==> src/rtl/riscv_lsu.sv <==
// riscv_lsu: load/store unit between the core's control decoder and a
// request/grant/valid data-memory bus. Aligns byte enables and store data to
// word lanes, extends load data, and stalls the core while an access is open.
//
// state  | meaning
// -------+--------------------------------------------------------------
// IDLE   | no access open; a new MemWE/MemLD is decoded combinationally
// REQ    | BUS_REQ high with latched fields, waiting for BUS_GNT
// WAIT   | request accepted, waiting for BUS_RVALID (data or store ack)
// DONE   | one-cycle result: RDATA/ERR valid, core advances on this edge
module riscv_lsu #(
  parameter int unsigned TIMEOUT = 255
) (
  input  logic        CLK,
  input  logic        RST,
  input  logic        MemWE,
  input  logic        MemLD,
  input  logic [3:0]  byteEnable,
  input  logic [2:0]  FUNCT3,
  input  logic [31:0] ADDR,
  input  logic [31:0] WDATA,
  output logic        STALL,
  output logic [31:0] RDATA,
  output logic        ERR,
  output logic        BUS_REQ,
  output logic        BUS_WE,
  output logic [31:0] BUS_ADDR,
  output logic [3:0]  BUS_BE,
  output logic [31:0] BUS_WDATA,
  input  logic        BUS_GNT,
  input  logic        BUS_RVALID,
  input  logic [31:0] BUS_RDATA
);

  typedef enum logic [1:0] {
    S_IDLE = 2'd0,
    S_REQ  = 2'd1,
    S_WAIT = 2'd2,
    S_DONE = 2'd3
  } state_t;

  localparam logic [15:0] TIMEOUT_CNT = 16'(TIMEOUT);

  localparam logic [1:0] SZ_BYTE = 2'd0;
  localparam logic [1:0] SZ_HALF = 2'd1;
  localparam logic [1:0] SZ_WORD = 2'd2;

  state_t      r_state;
  state_t      w_state_nxt;
  logic [15:0] r_cnt;
  logic [15:0] w_cnt_inc;
  logic        w_timeout;
  logic        r_bus_req;
  logic        r_we;
  logic [31:0] r_addr;
  logic [3:0]  r_be;
  logic [31:0] r_wdata;
  logic [1:0]  r_lane;
  logic [1:0]  r_size;
  logic        r_zext;
  logic [31:0] r_rdata;
  logic        r_err;

  logic        w_access;
  logic        w_size_ok;
  logic        w_misaligned;
  logic [1:0]  w_size;
  logic        w_err_nxt;
  logic        w_rsp_ok;
  logic [31:0] w_lane_shift;
  logic [7:0]  w_byte;
  logic [15:0] w_half;
  logic [31:0] w_ext;
  logic        w_unused;

  // Size only comes from byteEnable; the low FUNCT3 bits duplicate it.
  assign w_unused = ^FUNCT3[1:0];

  assign w_access  = MemWE | MemLD;
  assign w_cnt_inc = r_cnt + 16'd1;
  assign w_timeout = (w_cnt_inc == TIMEOUT_CNT);

  // Decode the unshifted size mask and alignment of the incoming access.
  always_comb begin
    w_size_ok    = 1'b1;
    w_size       = SZ_BYTE;
    w_misaligned = 1'b0;
    case (byteEnable)
      4'b0001: w_size = SZ_BYTE;
      4'b0011: begin
        w_size       = SZ_HALF;
        w_misaligned = ADDR[0];
      end
      4'b1111: begin
        w_size       = SZ_WORD;
        w_misaligned = (ADDR[1:0] != 2'b00);
      end
      default: w_size_ok = 1'b0;
    endcase
  end

  // Next-state logic; a response in WAIT wins over a same-cycle timeout.
  always_comb begin
    w_state_nxt = r_state;
    w_err_nxt   = 1'b0;
    w_rsp_ok    = 1'b0;
    case (r_state)
      S_IDLE: begin
        if (w_access) begin
          if (!w_size_ok || w_misaligned) begin
            w_state_nxt = S_DONE;
            w_err_nxt   = 1'b1;
          end else begin
            w_state_nxt = S_REQ;
          end
        end
      end
      S_REQ: begin
        if (w_timeout) begin
          w_state_nxt = S_DONE;
          w_err_nxt   = 1'b1;
        end else if (BUS_GNT) begin
          w_state_nxt = S_WAIT;
        end
      end
      S_WAIT: begin
        if (BUS_RVALID) begin
          w_state_nxt = S_DONE;
          w_rsp_ok    = 1'b1;
        end else if (w_timeout) begin
          w_state_nxt = S_DONE;
          w_err_nxt   = 1'b1;
        end
      end
      S_DONE:  w_state_nxt = S_IDLE;
      default: w_state_nxt = S_IDLE;
    endcase
  end

  // Pick the addressed lane out of the response word and extend it.
  always_comb begin
    w_lane_shift = BUS_RDATA >> {r_lane, 3'b000};
    w_byte       = w_lane_shift[7:0];
    w_half       = r_lane[1] ? BUS_RDATA[31:16] : BUS_RDATA[15:0];
    case (r_size)
      SZ_BYTE: w_ext = {{24{~r_zext & w_byte[7]}}, w_byte};
      SZ_HALF: w_ext = {{16{~r_zext & w_half[15]}}, w_half};
      default: w_ext = BUS_RDATA;
    endcase
  end

  // State, timeout counter, latched bus fields and registered results.
  always_ff @(posedge CLK) begin
    if (RST) begin
      r_state   <= S_IDLE;
      r_cnt     <= 16'd0;
      r_bus_req <= 1'b0;
      r_we      <= 1'b0;
      r_addr    <= 32'd0;
      r_be      <= 4'd0;
      r_wdata   <= 32'd0;
      r_lane    <= 2'd0;
      r_size    <= SZ_BYTE;
      r_zext    <= 1'b0;
      r_rdata   <= 32'd0;
      r_err     <= 1'b0;
    end else begin
      r_state   <= w_state_nxt;
      r_bus_req <= (w_state_nxt == S_REQ);
      r_err     <= w_err_nxt;
      r_rdata   <= (w_rsp_ok && !r_we) ? w_ext : 32'd0;
      if (r_state == S_IDLE && w_state_nxt == S_REQ) begin
        r_cnt   <= 16'd0;
        r_we    <= MemWE;
        r_addr  <= {ADDR[31:2], 2'b00};
        r_be    <= byteEnable << ADDR[1:0];
        r_wdata <= WDATA << {ADDR[1:0], 3'b000};
        r_lane  <= ADDR[1:0];
        r_size  <= w_size;
        r_zext  <= FUNCT3[2];
      end else if (r_state == S_REQ || r_state == S_WAIT) begin
        r_cnt <= w_cnt_inc;
      end
    end
  end

  assign STALL     = ((r_state == S_IDLE) && w_access) || (r_state == S_REQ) || (r_state == S_WAIT);
  assign RDATA     = r_rdata;
  assign ERR       = r_err;
  assign BUS_REQ   = r_bus_req;
  assign BUS_WE    = r_we;
  assign BUS_ADDR  = r_addr;
  assign BUS_BE    = r_be;
  assign BUS_WDATA = r_wdata;

endmodule

==> config.mk <==
export PLATFORM = asap7
export DESIGN_NAME = riscv_lsu
export DESIGN_NICKNAME = d
export VERILOG_FILES = /design/src/rtl/riscv_lsu.sv
export SDC_FILE = /design/constraint.sdc
export NUM_CORES = 1
export LEC_CHECK = 0
export BUFFER_PORTS_ARGS = -buffer_cell BUFx2_ASAP7_75t_R
export CORE_MARGIN = 1.2
export CORE_UTILIZATION = 44
export CORNER = BC
export CTS_BUF_LIST = BUFx16f_ASAP7_75t_R
export DETAILED_ROUTE_END_ITERATION = 10
export GPL_ROUTABILITY_DRIVEN = 0
export PLACE_DENSITY = 0.72
export RECOVER_POWER = 50
export REMOVE_ABC_BUFFERS = 1
export SLEW_MARGIN = 20
export SYNTH_ARGS = -nofsm -noshare
export SYNTH_HDL_FRONTEND = slang
export SYNTH_SLANG_ARGS = --single-unit
==> constraint.sdc <==
# times in ps, capacitances in fF
create_clock -name CLK -period 370 [get_ports CLK]
set_clock_uncertainty 5 [all_clocks]
set_input_delay 92.5 -clock CLK [delete_from_list [all_inputs] [get_ports CLK]]
set_output_delay 92.5 -clock CLK [all_outputs]
set_load 2 [all_outputs]
==> asap7_excerpts/config.mk <==
# Some lines of asap7/config.mk
# A value set with ?= is a default, which the design's own settings replace.
export DONT_USE_CELLS          = *x1p*_ASAP7* *xp*_ASAP7*
export DONT_USE_CELLS          += SDF* ICG*
export IO_PLACER_H             ?= M4
export IO_PLACER_V             ?= M5
export MIN_ROUTING_LAYER       ?= M2
export MIN_CLK_ROUTING_LAYER   ?= M4
export MAX_ROUTING_LAYER       ?= M7
==> asap7_excerpts/tech.lef <==
# Some lines of asap7/lef/asap7_tech_1x_201209.lef
LAYER M1
  TYPE ROUTING ;
  DIRECTION VERTICAL ;
  PITCH 0.036 ;
  WIDTH 0.018 ;
END M1
LAYER M2
  TYPE ROUTING ;
  DIRECTION HORIZONTAL ;
  WIDTH 0.018 ;
  PITCH 0.045 0.036 ;
END M2
LAYER M3
  TYPE ROUTING ;
  DIRECTION VERTICAL ;
  PITCH 0.036 ;
  WIDTH 0.018 ;
END M3
LAYER M4
  TYPE ROUTING ;
  DIRECTION HORIZONTAL ;
  PITCH 0.048 ;
  WIDTH 0.024 ;
END M4
LAYER M5
  TYPE ROUTING ;
  DIRECTION VERTICAL ;
  PITCH 0.048 ;
  WIDTH 0.024 ;
END M5
LAYER M6
  TYPE ROUTING ;
  DIRECTION HORIZONTAL ;
  PITCH 0.064 ;
  WIDTH 0.032 ;
END M6
LAYER M7
  TYPE ROUTING ;
  DIRECTION VERTICAL ;
  PITCH 0.064 ;
  WIDTH 0.032 ;
  TYPE ROUTING ;
  DIRECTION VERTICAL ;
END M7
# Some lines of asap7/lef/asap7sc7p5t_28_R_1x_220121a.lef
SITE asap7sc7p5t
  CLASS CORE ;
  SIZE 0.054 BY 0.270 ;
END asap7sc7p5t
==> asap7_excerpts/setRC.tcl <==
# Some lines of asap7/setRC.tcl
# Resistance in kohm and capacitance in fF, per um of wire. Final timing uses extracted values instead.
set_layer_rc -layer M2 -resistance 4.62311E-02 -capacitance 1.84542E-01
set_layer_rc -layer M3 -resistance 3.63251E-02 -capacitance 1.53955E-01
set_layer_rc -layer M4 -resistance 2.03083E-02 -capacitance 1.89434E-01
set_layer_rc -layer M5 -resistance 1.93005E-02 -capacitance 1.71593E-01
set_layer_rc -layer M6 -resistance 1.18619E-02 -capacitance 1.76146E-01
set_layer_rc -layer M7 -resistance 1.25311E-02 -capacitance 1.47030E-01
set_wire_rc -signal -resistance 3.23151E-02 -capacitance 1.73323E-01
set_wire_rc -clock -resistance 5.13971E-02 -capacitance 1.44549E-01
==> asap7_excerpts/cells.lib <==
/* Parts of the Liberty data used for synthesis and timing (excerpt, values as in the source).
   Cells: for some kinds of gate, the type with the most total area after synthesis of run 1. Some
   cells of the worst setup path after layout of run 1 are included. Delay tables are given for some
   arcs of that path. Where several tables fit an arc's edges, the slowest sets its delay; tables
   that set no delay on this path are left out. Further tables are examples, with their first few
   index points only. Units and nominal conditions, the same in each file, are given once. Other
   cells, attributes and tables are omitted. */
/* asap7/lib/NLDM/asap7sc7p5t_INVBUF_RVT_FF_nldm_220122.lib.gz */
library (asap7sc7p5t_INVBUF_RVT_FF_nldm_211120) {
  delay_model : table_lookup;
  capacitive_load_unit (1,ff);
  leakage_power_unit : "1pW";
  time_unit : "1ps";
  voltage_unit : "1V";
  input_threshold_pct_fall : 50;
  input_threshold_pct_rise : 50;
  nom_temperature : 0;
  nom_voltage : 0.77;
  output_threshold_pct_fall : 50;
  output_threshold_pct_rise : 50;
  slew_lower_threshold_pct_fall : 10;
  slew_lower_threshold_pct_rise : 10;
  slew_upper_threshold_pct_fall : 90;
  slew_upper_threshold_pct_rise : 90;
  operating_conditions (PVT_0P77V_0C) {
    process : 1;
    temperature : 0;
    voltage : 0.77;
  }
  lu_table_template (delay_template_7x7_x1) {
    variable_1 : input_net_transition;
    variable_2 : total_output_net_capacitance;
  }
  cell (BUFx2_ASAP7_75t_R) {
    area : 0.0729;
    pin (Y) {
      direction : output;
      function : "A";
      max_capacitance : 92.16;
      timing () {
        related_pin : "A";
        timing_sense : positive_unate;
        timing_type : combinational;
        cell_rise (delay_template_7x7_x1) {
          index_1 ("5, 10, 20, 40, 80, 160, 320");
          index_2 ("1.44, 2.88, 5.76, 11.52, 23.04, 46.08, 92.16");
          values ( \
            "12.833, 15.1458, 19.2469, 27.0069, 42.2618, 72.6543, 133.354", \
            "14.375, 16.6819, 20.7855, 28.5441, 43.7948, 74.1835, 134.892", \
            "17.1077, 19.4002, 23.4934, 31.2509, 46.5124, 76.8973, 137.61", \
            "20.8177, 23.184, 27.2907, 35.1222, 50.3904, 80.7705, 141.482", \
            "25.6039, 28.1015, 32.3042, 40.0777, 55.4388, 85.8452, 146.558", \
            "31.6728, 34.398, 38.8072, 46.5747, 61.8341, 92.0182, 152.527", \
            "38.4882, 41.6179, 46.4592, 54.3858, 69.8277, 100.137, 160.306" \
          );
        }
      }
    }
    pin (A) {
      direction : input;
      capacitance : 0.577042;
    }
  }
  cell (INVx1_ASAP7_75t_R) {
    area : 0.04374;
    leakage_power () {
      value : 32.6162;
    }
    pin (Y) {
      direction : output;
      function : "!A";
      max_capacitance : 46.08;
    }
    pin (A) {
      direction : input;
      capacitance : 0.683716;
    }
  }
}
/* asap7/lib/NLDM/asap7sc7p5t_OA_RVT_FF_nldm_211120.lib.gz */
library (asap7sc7p5t_OA_RVT_FF_nldm_211120) {
  power_lut_template (power_template_7x7_x1) {
    variable_1 : input_transition_time;
    variable_2 : total_output_net_capacitance;
  }
  cell (OA211x2_ASAP7_75t_R) {
    area : 0.11664;
    leakage_power () {
      value : 109.87;
    }
    pin (Y) {
      direction : output;
      function : "(A1 * B * C) + (A2 * B * C)";
      max_capacitance : 92.16;
      internal_power () {
        related_pin : "C";
        when : "(!A1 * A2 * B)";
        rise_power (power_template_7x7_x1) {
          index_1 ("5, 10");
          index_2 ("1.44, 2.88");
          values ( \
            "0.241871, 0.248194", \
            "0.239628, 0.245737" \
          );
        }
      }
    }
    pin (A1) {
      direction : input;
      capacitance : 0.541166;
    }
    pin (A2) {
      direction : input;
      capacitance : 0.570419;
    }
    pin (B) {
      direction : input;
      capacitance : 0.437017;
    }
    pin (C) {
      direction : input;
      capacitance : 0.447261;
    }
  }
}
/* asap7/lib/NLDM/asap7sc7p5t_SIMPLE_RVT_FF_nldm_211120.lib.gz */
library (asap7sc7p5t_SIMPLE_RVT_FF_nldm_250407) {
  lu_table_template (delay_template_7x7) {
    variable_1 : input_net_transition;
    variable_2 : total_output_net_capacitance;
  }
  cell (AND2x2_ASAP7_75t_R) {
    area : 0.08748;
    cell_leakage_power : 91.3895;
    leakage_power () {
      value : 91.3895;
    }
    pin (Y) {
      direction : output;
      function : "(A * B)";
      max_capacitance : 92.16;
    }
    pin (A) {
      direction : input;
      capacitance : 0.565527;
    }
    pin (B) {
      direction : input;
      capacitance : 0.577011;
    }
  }
  cell (XNOR2x2_ASAP7_75t_R) {
    area : 0.16038;
    pin (Y) {
      direction : output;
      function : "(A * B) + (!A * !B)";
      max_capacitance : 92.16;
      timing () {
        related_pin : "A";
        timing_sense : negative_unate;
        timing_type : combinational;
        when : "!B";
        cell_fall (delay_template_7x7) {
          index_1 ("5, 10, 20, 40, 80, 160, 320");
          index_2 ("1.44, 2.88, 5.76, 11.52, 23.04, 46.08, 92.16");
          values ( \
            "24.3923, 26.9705, 31.2209, 38.5951, 52.3085, 79.1739, 132.686", \
            "25.8455, 28.4222, 32.6686, 40.0431, 53.757, 80.6334, 134.165", \
            "28.2334, 30.7988, 35.0457, 42.4132, 56.1296, 83.0013, 136.508", \
            "31.4746, 34.0404, 38.2794, 45.6578, 59.3704, 86.2208, 139.728", \
            "35.9253, 38.4857, 42.7374, 50.1081, 63.826, 90.6592, 144.152", \
            "41.8263, 44.3964, 48.6466, 56.0365, 69.7574, 96.5921, 150.071", \
            "49.7777, 52.2602, 56.5202, 63.9578, 77.6851, 104.574, 158.075" \
          );
        }
      }
    }
    pin (A) {
      direction : input;
      capacitance : 1.08224;
    }
    pin (B) {
      direction : input;
      capacitance : 1.01434;
    }
  }
}
/* asap7/lib/NLDM/asap7sc7p5t_SEQ_RVT_FF_nldm_220123.lib */
library (asap7sc7p5t_SEQ_RVT_FF_nldm_220123) {
  power_lut_template (passive_power_template_7x1) {
    variable_1 : input_transition_time;
  }
  cell (DFFHQNx1_ASAP7_75t_R) {
    area : 0.2916;
    leakage_power () {
      value : 150.698;
    }
    pin (QN) {
      direction : output;
      function : "IQN";
      max_capacitance : 46.08;
    }
    pin (CLK) {
      direction : input;
      capacitance : 0.52201;
      internal_power () {
        when : "(!D * !QN)";
        fall_power (passive_power_template_7x1) {
          index_1 ("5, 10");
          values ( \
            "0.729938, 0.724046" \
          );
        }
      }
    }
    pin (D) {
      direction : input;
      capacitance : 0.62135;
    }
    ff (IQN,IQNN) {
      clocked_on : "CLK";
      next_state : "!D";
    }
  }
}
Word level (Yosys, flattened, before mapping)
Cells that the tools add are included.
{"block": "word_totals", "reg_bits": 124, "inputBits": 109, "output_inout_bits": 104, "word_cells": 64}
{"block": "classes", "n_addsub": 1, "eq_ne": 9, "shift": 3, "n_mux": 19, "bitwise": 5, "n_reduce_logical": 15}
{"op": "32-bit case mux with 2 select lines", "n": 1}
{"op": "32-bit by 5-bit << shifter with 32-bit output", "n": 1}
{"op": "32-bit by 5-bit right shift with 8-bit output", "n": 1}
{"op": "16-bit by 1-bit adder with 16-bit output, second input constant", "n": 1}
{"op": "16-bit by 8-bit equality test with 1-bit output, second input constant", "n": 1}
{"op": "16-bit two-way mux", "n": 1}
{"op": "2-bit two-way mux", "n": 6}
{"op": "2-bit case mux with 4 select lines", "n": 1}
{"op": "1-bit two-way mux", "n": 7}
{"op": "2-bit by 1-bit equality test with 1-bit output, second input constant", "n": 3}
{"op": "2-bit equality test, second input constant", "n": 2}
{"op": "4-bit by 1-bit equality test with 1-bit output, second input constant", "n": 1}
{"op": "4-bit by 2-bit equality test with 1-bit output, second input constant", "n": 1}
{"op": "4-bit equality test, second input constant", "n": 1}
{"op": "2-bit zero test", "n": 2}
{"op": "1-bit logical OR", "n": 4}
{"op": "2-bit case mux with 2 select lines", "n": 1}
{"op": "2-bit OR reduction", "n": 2}
{"op": "4-bit by 2-bit << shifter with 4-bit output", "n": 1}
{"op": "1-bit logical AND", "n": 3}
{"op": "1-bit case mux with 3 select lines", "n": 1}
{"op": "3-bit OR reduction", "n": 1}
{"op": "1-bit bitwise AND", "n": 2}
{"op": "1-bit zero test", "n": 2}
{"op": "4 further kinds", "n": 5}

Depth between registers and ports, before layout
Gate-level depths: netlist of run 1.
{"block": "depth", "depth_word": 11, "depth_mapped": 9, "mapped_depth_nobuf": 7}

Least setup slack after synthesis of run 1
No wires, ideal clock.
{"block": "synth_path", "path_type": "input port to flip-flop", "startpoint": "in byteEnable[3]", "endpoint": "reg r_size[0]", "setup_ps": 15.2, "t_arrival_ps": 258.3, "required_ps": 349.8, "slack_ps": 91.4, "cell_stages": 9, "n_path_buf": 2, "cell_sequence": "OR2x2 -> OA31x2 -> OA22x2 -> OR3x1 -> BUFx2 -> BUFx2 -> OR4x1 -> OA21x2 -> NOR2x1"}
{"block": "synth_between", "elab_chain_len": 10, "elab_cells_between_ends": 14, "cone_classes": "4 x eq/ne; 6 x mux; 4 x reduce/logical"}
{"element": "start, declared", "line_no": "18", "rtl": "input logic [3:0] byteEnable,"}
{"element": "4-bit equality test (tied with other cells)", "line_no": "88", "rtl": "case (byteEnable)"}
{"element": "3-bit OR reduction (no source line)"}
{"element": "1-bit two-way mux", "line_no": "88"}
{"element": "1-bit zero test", "line_no": "110", "rtl": "if (!w_size_ok || w_misaligned) begin"}
{"element": "1-bit logical OR", "line_no": "110"}
{"element": "2-bit two-way mux", "line_no": "110"}
{"element": "2-bit two-way mux", "line_no": "109", "rtl": "if (w_access) begin"}
{"element": "2-bit case mux with 4 select lines", "line_no": "107", "rtl": "case (r_state)"}
{"element": "2-bit by 1-bit equality test with 1-bit output", "line_no": "172", "rtl": "if (r_state == S_IDLE && w_state_nxt == S_REQ) begin"}
{"element": "1-bit logical AND", "line_no": "172"}
{"element": "end signal, assigned", "line_no": "179", "rtl": "r_size <= w_size;"}
{"element": "end, declared", "line_no": "59", "rtl": "logic [1:0] r_size;"}
Several ways; a longest one is shown, not always the timed one.
A chain may end at the register's enable or synchronous reset.

Worst setup path in the final report of run 1
{"block": "layout_path", "startpoint": "reg r_state[1]", "endpoint": "out STALL"}
{"block": "layout_between", "elab_chain_len": 4, "elab_cells_between_ends": 6, "cone_classes": "2 x eq/ne; 4 x reduce/logical"}
{"element": "start, declared", "line_no": "48", "rtl": "state_t r_state;"}
{"element": "start signal, assigned", "line_no": "168", "rtl": "r_state <= w_state_nxt;"}
{"element": "2-bit zero test", "line_no": "187", "rtl": "assign STALL = ((r_state == S_IDLE) && w_access) || (r_state == S_REQ) || (r_state == S_WAIT);"}
{"element": "1-bit logical AND", "line_no": "187"}
{"element": "1-bit logical OR", "line_no": "187"}
{"element": "1-bit logical OR (*)", "line_no": "187"}
{"element": "end, declared", "line_no": "22", "rtl": "output logic STALL,"}
Every way passes the cells marked *; elsewhere a longest branch is shown, timed or not.

The excerpt's cells in the synthesized netlist of run 1
{"lib_cell": "DFFHQNx1", "n": 124, "total_area_um2": 36.158}
{"lib_cell": "OA211x2", "n": 55, "total_area_um2": 6.415}
{"lib_cell": "INVx1", "n": 125, "total_area_um2": 5.468}
{"lib_cell": "AND2x2", "n": 56, "total_area_um2": 4.899}
{"lib_cell": "BUFx2", "n": 50, "total_area_um2": 3.645}
{"lib_cell": "XNOR2x2", "n": 3, "total_area_um2": 0.481}
{"lib_cell": "types not in the excerpt (31)", "n": 317, "total_area_um2": 32.484}
{"lib_cell": "total", "n": 730, "total_area_um2": 89.550}

Worst setup path after layout of run 1, arc by arc
Loads are pin plus wire capacitance. Wire resistance can move a delay away from a plain table lookup.
{"block": "layout_launch", "path_type": "flip-flop to output port", "launch_clock_arrival_ps": 46.7}
{"lib_cell": "DFFHQNx1", "arc": "CLK->QN", "edges": "rise->rise", "wire_delay_in_ps": 0.0, "in_slew_ps": 10.0, "fanout": 7, "load_cap_fF": 6.53, "cell_delay_ps": 55.1, "out_arrival_ps": 101.9}
{"lib_cell": "XNOR2x2", "arc": "A->Y", "edges": "rise->fall", "wire_delay_in_ps": 0.5, "in_slew_ps": 47.6, "fanout": 9, "load_cap_fF": 9.03, "cell_delay_ps": 42.7, "out_arrival_ps": 145.0}
{"lib_cell": "NAND2x1", "arc": "A->Y", "edges": "fall->rise", "wire_delay_in_ps": 0.5, "in_slew_ps": 29.5, "fanout": 2, "load_cap_fF": 1.38, "cell_delay_ps": 16.7, "out_arrival_ps": 162.3}
{"lib_cell": "BUFx2", "arc": "A->Y", "edges": "rise->rise", "wire_delay_in_ps": 0.2, "in_slew_ps": 18.1, "fanout": 1, "load_cap_fF": 2.56, "cell_delay_ps": 18.2, "out_arrival_ps": 180.7}
{"block": "layout_path_end", "t_arrival_ps": 181.0, "required_ps": 272.5, "slack_ps": 91.5}

==> results of run 1 <==
==> state kept, by name, indices dropped and copies added (netlist names) <==
name	cells
BUS_ADDR	30
BUS_BE	4
BUS_REQ	1
BUS_WDATA	32
BUS_WE	1
ERR	1
RDATA	32
r_cnt	16
r_lane	2
r_size	2
r_state	2
r_zext	1
==> cells in the mapped netlist, drive strengths merged <==
library cell	instances	area share, %
OA21	40	4.6
AO21	53	5.2
BUF	52	4.3
NAND3	1	0.18
AOI22	1	0.16
AO22	17	2.5
OA31	1	0.24
OA22	2	0.33
NOR3	1	0.18
AND2	56	5.5
AO222	3	0.59
DFFHQN	124	40
TIELO	1	0.049
AND5	3	0.59
AND3	21	2.1
NOR2	23	2.2
OA211	55	7.2
OR4	5	0.59
OR2	38	3.7
OR3	32	3.3
AOI211	9	1.8
NAND2	36	3.5
INV	125	6.1
OR5	1	0.13
AO32	1	0.13
AOI21	3	0.39
XOR2	6	1.1
OAI21	5	0.65
AO221	12	2.0
XNOR2	3	0.54
==> cells in the final DEF (no fill, tap or decap), drive strengths merged, types with 5 or more instances in the layout <==
| cell | synthesis | routed |
|---|---|---|
| AND2 | 56 | 56 |
| AND3 | 21 | 21 |
| AO21 | 53 | 53 |
| AO22 | 17 | 17 |
| AO221 | 12 | 12 |
| AOI211 | 9 | 9 |
| BUF | 52 | 239 |
| DFFHQN | 124 | 124 |
| INV | 125 | 139 |
| NAND2 | 36 | 36 |
| NOR2 | 23 | 23 |
| OA21 | 40 | 40 |
| OA211 | 55 | 55 |
| OAI21 | 5 | 5 |
| OR2 | 38 | 38 |
| OR3 | 32 | 32 |
| OR4 | 5 | 5 |
| XOR2 | 6 | 6 |
==> through the flow <==
step | util, % | hold WS (ps) | cells
floorplan | - | 33.8 | 679
global placement | 52.8 | 35.3 | 1004
detailed placement | 52.8 | 35.1 | 1004
CTS | 56.3 | 35.8 | 1036
global route | 56.2 | 36.8 | 1036
finish | 56.2 | 35.2 | 1036
==> final cells by class <==
| cell class | count | area, µm² |
|---|---|---|
| Fill cell | 1096 | 87.2 |
| Sequential cell | 124 | 36.2 |
| Inverter | 125 | 5.47 |
| Clock buffer | 18 | 5.77 |
| Tap cell | 104 | 3.03 |
| Tie cell | 2 | 0.0875 |
| Timing Repair Buffer | 221 | 16.4 |
| Clock inverter | 14 | 1.17 |
| Multi-Input combinational cell | 428 | 44.0 |
==> worst max-delay path, delay by kind of cell, from the launching register on <==
kind	cells	cell delay (ps)
simple gates	1	17
flops	1	55
buf+inv	1	18
xor+xnor	1	43
==> final timing paths <==
path | start | depth (start not counted) | end | slack (ps)
setup reg to reg | r_cnt[0] | 7 | BUS_REQ | 99
setup / recovery | r_state[1] | 3 | STALL | 91
hold reg to reg | BUS_BE[3] | 1 | BUS_BE[3] | 35
hold / removal | BUS_BE[3] | 1 | BUS_BE[3] | 35
==> report_power, final <==
| part | switching, mW | total [mW] | internal, mW |
|---|---|---|---|
| combinational | 0.278 | 0.553 | 0.275 |
| clock | 0.268 | 0.732 | 0.464 |
| sequential | 0.0384 | 0.702 | 0.663 |
| total | 0.584 | 1.99 | 1.40 |
==> layer usage <==
metal,global-route usage [%],vias up,wire (µm)
M2,19.1,3545,796
M7,0.102,-,2
M5,3.71,2,120
M3,15.7,431,875
M4,4.32,127,225
M6,0.0225,2,0
M1,-,2798,-
==> cell families after synthesis <==
family / after synthesis / synth area share (%)
and+or+nand+nor: 217 / 21.9
AOI/OAI and AO/OA: 202 / 25.6
buffers and inverters: 177 / 10.4
DFF: 124 / 40.4
xor gates and xnor gates: 9 / 1.61
other: 1 / 0.0488
==> flow_summary.toml, run 1 <==
[clocking]
path_clk_slew_ps = 10
h-tree-depth = 4
insertion_delay_ps = 47
cts_tree = "done"
cts_root_buffer = "BUFx16f"
cts_resized = 0
post-cts-setup-buffers = 0
cts_buffers = 17
cts_hold_buf = 0
cts_buffer_depth = 2
clock-sinks = 124

[synthesis]
synthCells = 730
ys_types = 37
synth_seq_cells = 124
avgSynthCellArea_um2 = 0.123
ys_warn_count = 1
seq_area_frac_synth_pct = 40.4
netlist_area_um2 = 89.6

[routing]
firstDrtPassIters = 4
via_per_inst = 6.67
antenna_left = 0
drc = 0
wirelength_um = 2020
wl_per_cell_um = 1.95
dr.first_iter.drc_count = 204
via_count = 6905

[sta]
setup_tns_ps = 0
hold_viol_final = 0
period_needed_ps = 279
period_share_pct = 75.3
max_freq_mhz = 3590
rsz0062_at_grt = "no"
worst_slew_pin_slew_ps = 145
setup_viol = 0
relSlewSlack_pct = 54.8
drv_slew = 0
fin_ws_ps = 91.5

[power_and_ir_drop]
power_mw = 1.99
ir_worst_vdd_v = 0.00580
leakagePower_nw = 72.6
power.density_mw_per_mm2 = 17700

[floorplan]
die_y_um = 16.7
dieArea_um2 = 278
core_um2 = 199
start_util_pct = 44.9
ioPinCount = 213
placementRows = 52
die_x_um = 16.7

[global_routing]
grt_pass1_vias = 6544
grt_usage_pct = 8.71
grt_start_max_net_pins = 47
gr-total-overflow = 0
grt_pass1_wl_um = 3160

[critical_path]
worstSetupPathType = "flop to primary output"
cp_slowest_cell = "DFFHQNx1"
endpoint_kind = "primary output"
cp_max_fo = 9
start_kind = "flop"
cp.arrival_ps = 181
crit_required_ps = 273
crit_chain = "XNOR2x2 -> NAND2x1 -> BUFx2"
crit_path_max_incr_delay_ps = 55

[place]
preCtsSetupSlack_ps = 68.0
dpl-instance-area_um2 = 105
io_buffers = 208
hpwl_um = 1490

[finish]
nets = 1028
diodes = 0
areaGrowthSynthToFinish_pct = 25.2
design_area_um2 = 112
drive_gt1_share_pct = 49.9

[status]
status = "finished, final reports clean"

[hold_path]
hold_path_class = "flop to flop"

[flow_run]
cap_violations = 0
No activity file was read; power rests on OpenSTA's default activity.
==> inputs of run 2 (changes only) <==
PLACE_DENSITY = 0.74   (was 0.72)
clock period = 230 ps   (was 370 ps; I/O delays follow)
==> run 2 against run 1 <==
Non-clock buffer count increased by 47. Flip-flop and latch count stayed put. Clock power up 86%. Via count increased by 2.6%. The run now ends with setup timing unresolved. Total power up 75%. Largest power group unchanged. Critical endpoint is now BUS_REQ. Critical path type is now flop to flop. Count of clock-buffer cells in the layout up 5. Cell area grew 5.0%.
==> flow_summary.toml, run 2 (same netlist as run 1, synthesis figures left out) <==
[floorplan]
die_y_um = 16.7
placementRows = 52
die_x_um = 16.7
core_um2 = 199
ioPinCount = 213
start_util_pct = 44.9
dieArea_um2 = 278

[clocking]
cts_buffer_depth = 2
h-tree-depth = 4
cts_root_buffer = "BUFx16f"
insertion_delay_ps = 47
path_clk_slew_ps = 9
cts_buffers = 17
clock-sinks = 124
cts_tree = "done"

[global_routing]
grt_start_max_net_pins = 52
gr-total-overflow = 0
grt_usage_pct = 9.30
grt_pass1_vias = 6701
grt_pass1_wl_um = 3340

[finish]
layout_commonest_cell = "BUFx2"
diodes = 0
final-instance-count-excl-fill = 1083
areaGrowthSynthToFinish_pct = 31.5
drive_gt1_share_pct = 52.6
nets = 1075
final_cell_mix = "BUFx2 (210), INVx1 (124), DFFHQNx1 (123)"
nFillCells = 1057

[routing]
drc = 0
wirelength_um = 2140
wl_per_cell_um = 1.98
firstDrtPassIters = 4
via_per_inst = 6.54
dr.first_iter.drc_count = 193
antenna_left = 0
m3_length_um = 954
wl_m2_um = 834
wl_m4_um = 192
via_count = 7085

[power_and_ir_drop]
ir_worst_vdd_v = 0.00953
leakagePower_nw = 80.2
power_mw = 3.48
power.density_mw_per_mm2 = 29500

[critical_path]
start_kind = "flop"
worstSetupPathType = "flop to flop"
path_delay_family = "simple AND/OR/NAND/NOR gates"
cp_slowest_cell = "DFFHQNx1"
reg2regPathDepth = 8
cp_max_fo = 3
crit_chain = "OR4x2 -> BUFx3 -> OR3x2 -> OR3x1 -> AOI22x1 -> AND5x2 -> OA211x2 -> AND3x2"
crit_path_max_incr_delay_ps = 40
endpoint_kind = "flop"
cp.arrival_ps = 265
r2r_end = "BUS_REQ"
critPathBufInv = 1
r2r_slack_ps = -4
crit_required_ps = 261
rr_startpoint = "r_cnt[0]"

[sta]
fin_ws_ps = -4.44
period_needed_ps = 234
relSlewSlack_pct = 71.2
period_share_pct = 102
worst_slew_pin_slew_ps = 92.1
drv_slew = 0
max_freq_mhz = 4270
hold_viol_final = 0
rsz0062_at_grt = "yes"
setup_viol = 2

[status]
violations = "setup timing"
status = "finished with violations"

[place]
io_buffers = 208
hpwl_um = 1580
dp_cells = 1046

[hold_path]
min_path_cells = 2
hold_path_end = "r_zext"
hp-start = "FUNCT3[2]"
hold_path_class = "input pin to flop"

[flow_run]
cap_violations = 0
-- run 2: worst max path at each step --
stage / from / end / slack (ps) / depth (start not counted)
floorplan: byteEnable[3] / BUS_WDATA[16] / -121 / 6
global placement: byteEnable[3] / BUS_WDATA[20] / -22 / 8
detailed placement: byteEnable[2] / BUS_WDATA[20] / -24 / 8
CTS: r_cnt[0] / BUS_REQ / -5 / 9
global route: r_cnt[0] / BUS_REQ / -9 / 9
finish: r_cnt[0] / BUS_REQ / -4 / 8
-- run 2: worst reg2reg max path: stages (launching register included) --
cell and delay [ps]:
DFFHQNx1 40, OR4x2 33, BUFx3 15, OR3x2 26, OR3x1 24, AOI22x1 13, AND5x2 27, OA211x2 21
AND3x2 20
-- run 2: layout make-up --
class	count	area, µm²	area share (%)
flip-flops and latches	124	36.2	30.7
inverters	125	5.48	4.65
repair buffers	268	20.8	17.7
well taps	104	3.03	2.57
tie cells	2	0.0875	0.0743
multi-input cells	428	44.1	37.4
clock inverters	9	0.714	0.607
clock buffers	23	7.38	6.26
-- run 2: where the power goes --
| group | switching, mW | internal (mW) | leakage, nW |
|---|---|---|---|
| clock network | 0.434 | 0.928 | 8.01 |
| logic | 0.487 | 0.510 | 51.9 |
| registers | 0.0493 | 1.07 | 20.3 |
-- run 2: layer usage --
metal  part of all wire (%)  GRT usage, %  up-vias
M1                        -             -     2892
M5                      7.3          4.43        0
M6                        0             0        0
M2                       39          20.4     3653
M4                      9.0          4.05      136
M7                        0             0        -
M3                       45          17.0      404
-- run 2: timing repair --
action	in CTS	in global routing
pin swaps	15	1
hold buffers	0	0
setup endpoints to repair	4	6
setup buffers	3	3
gates resized for setup	6	1
hold endpoints to repair	0	0
-- run 2: through the flow --
stage	instance area [µm²]	utilization, %	TNS, ps	hold WS [ps]	setup WS [ps]
CTS	118	59.0	-6.59	26.0	-5.12
floorplan	85.7	-	-11013	33.8	-121
finish	118	59.1	-5.15	27.2	-4.44
global route	118	59.1	-22.5	25.3	-9.50
global placement	109	54.7	-1320	35.3	-22.5
detailed placement	109	54.7	-1416	35.0	-24.0
==> inputs of run 3 (changes only) <==
ABC_AREA = 1   (was not set)
PLACE_DENSITY = 0.72   (was 0.74)
==> run 3 against run 2 <==
The flow still finishes with violations (setup timing). Register-to-register slack worse by 65 ps. Highest routed layer unchanged. Count of clock-buffer cells in the layout is 3 lower. Sequential share of layout area is 7.0 points lower. Setup slack worse by 65 ps. Cell count is 25% higher. Core utilization is 1.8 points higher. Clock power is 8% lower.
==> flow_summary.toml, run 3 <==
[global_routing]
grt_start_max_net_pins = 46
gr-total-overflow = 0
grt_usage_pct = 9.37
grt_pass1_wl_um = 4110
grt_pass1_vias = 8304

[clocking]
cts_root_buffer = "BUFx16f"
cts_buffers = 17
path_clk_slew_ps = 10
cts_tree = "done"
clock-sinks = 124
h-tree-depth = 4
insertion_delay_ps = 47
cts_buffer_depth = 2

[place]
dp_cells = 1281
io_buffers = 208
hpwl_um = 2000

[finish]
drive_gt1_share_pct = 42.2
areaGrowthSynthToFinish_pct = 34.6
final_util_pct = 60.9
nFillCells = 1290
nets = 1332
layout_commonest_cell = "BUFx2"
diodes = 0
final_cell_mix = "BUFx2 (207), INVx1 (135), DFFHQNx1 (124)"
final-instance-count-excl-fill = 1352

[sta]
timing.hold.ws_ps = 23.0
worst_slew_pin_slew_ps = 159
relSlewSlack_pct = 50.2
drv_slew = 0
fin_ws_ps = -69.5
period_needed_ps = 299
setup_tns_ps = -5791
rsz0062_at_grt = "yes"
max_freq_mhz = 3340
hold_viol_final = 0
period_share_pct = 130
setup_viol = 91

[status]
violations = "setup timing"
status = "finished with violations"

[routing]
wl_m2_um = 1000
wl_per_cell_um = 2.04
antenna_left = 0
wirelength_um = 2750
firstDrtPassIters = 4
drc = 0
m3_length_um = 1350
wl_m4_um = 197
dr.first_iter.drc_count = 114
via_per_inst = 6.57
via_count = 8888

[critical_path]
worstSetupPathType = "flop to flop"
r2r_slack_ps = -69
start_kind = "flop"
cp.arrival_ps = 326
endpoint_kind = "flop"
cp_max_fo = 6
crit_required_ps = 257

[floorplan]
core_um2 = 250
dieArea_um2 = 340
die_y_um = 18.4
die_x_um = 18.4
start_util_pct = 45.3
ioPinCount = 213
placementRows = 58

[synthesis]
synth_top_cell_by_area = "DFFHQNx1"
ys_types = 28
synth.most_common_cell = "INVx1"
synth_top_cell_area_share_pct = 31.9
netlist_area_um2 = 113
dominantRegCellSynth = "DFFHQNx1"
yosys-top-cells-area = "DFFHQNx1 (32%), AOI21x1 (12%), NAND3x1 (11%)"
seq_area_frac_synth_pct = 31.9
ys_warn_count = 1
synth_common_cells = "INVx1 (139), DFFHQNx1 (124), AOI21x1 (115)"
avgSynthCellArea_um2 = 0.124
synth_seq_cells = 124
async_flop_share_pct = 0
synthCells = 911

[power_and_ir_drop]
combPwrFrac_pct = 40.5
p_sw_share_pct = 35.5
p_int_mw = 2.43
seqPwrFrac_pct = 26.2
p_clk_share_pct = 33.3
power_mw = 3.76
power.density_mw_per_mm2 = 24700
ir_worst_vdd_v = 0.0114
leakagePower_nw = 104
p_switching_mw = 1.34

[hold_path]
hold_path_class = "input pin to flop"

[flow_run]
cap_violations = 0
[run 3: final cells by class]
cell class	instances	area, µm²	area share [%]
timing repair buffer	359	32.3	21.2
sequential	124	36.2	23.7
clock buffer	20	6.42	4.21
clock inverter	12	0.962	0.631
multi-input combinational	579	67.0	43.9
tie	2	0.0875	0.0574
inverter	140	6.23	4.08
tap	116	3.38	2.22
[run 3: metal layers]
| layer | GRT usage (%) | vias up | share of wire, % |
|---|---|---|---|
| M1 | - | 3580 | - |
| M2 | 19.8 | 4702 | 36 |
| M3 | 18.7 | 442 | 49 |
| M4 | 2.47 | 164 | 7.2 |
| M5 | 4.96 | 0 | 7.3 |
| M6 | 0 | 0 | 0 |
| M7 | 0 | - | 0 |
[run 3: what timing repair did]
item / 4_1_cts / 5_1_grt
endpoints found under the setup margin: 91 / 92
setup buffers: 9 / 18
pin swaps: 26 / 20
resized for setup: 35 / 42
hold buffers: 0 / 0
gates cloned: 6 / 8
[run 3: power groups by stage]
stage                     sequential, mW  combinational (mW)  clock (mW)
after global placement              1.01                1.29           0
final                              0.985                1.52        1.25
after global routing               0.987                1.58        1.29
after detailed placement            1.01                1.30           0
after CTS                          0.986                1.39        1.26
after floorplan                     1.02               0.879           0
[run 3: worst max-delay path: stages, from the launching register on]
cell and delay, ps:
DFFHQNx1 44, NOR2x2 18, NAND2x2 15, NOR2x2 16, BUFx3 20, NAND2x1 12
AOI22x1 13, NAND3x1 22, OAI21x1 11, NAND2x1 18, INVx2 15, NOR2x2 18
BUFx3 18, BUFx6f 13, OAI21x1 9, AOI21x1 10
[run 3: worst paths after layout]
check	from	end	cells past startpoint
max	r_cnt[3]	BUS_WDATA[16]	15
min	BUS_RDATA[2]	RDATA[2]	3
max reg2reg	r_cnt[3]	BUS_WDATA[16]	15
min reg2reg	BUS_ADDR[5]	BUS_ADDR[5]	3
[run 3: cell families after synthesis]
kind of cell    count (synthesis)  synth area share (%)
compound gates                288                  28.5
simple gates                  283                  28.2
buf+inv                       209                  10.5
flops                         124                  31.9
xor+xnor                        6                 0.849
other cells                     1                0.0386
[run 3: stage by stage]
stage / setup WS (ps) / instance area [µm²]
floorplan: -384 / 108
global placement: -54.1 / 138
detailed placement: -57.1 / 138
CTS: -59.2 / 148
global route: -79.0 / 152
finish: -69.5 / 152
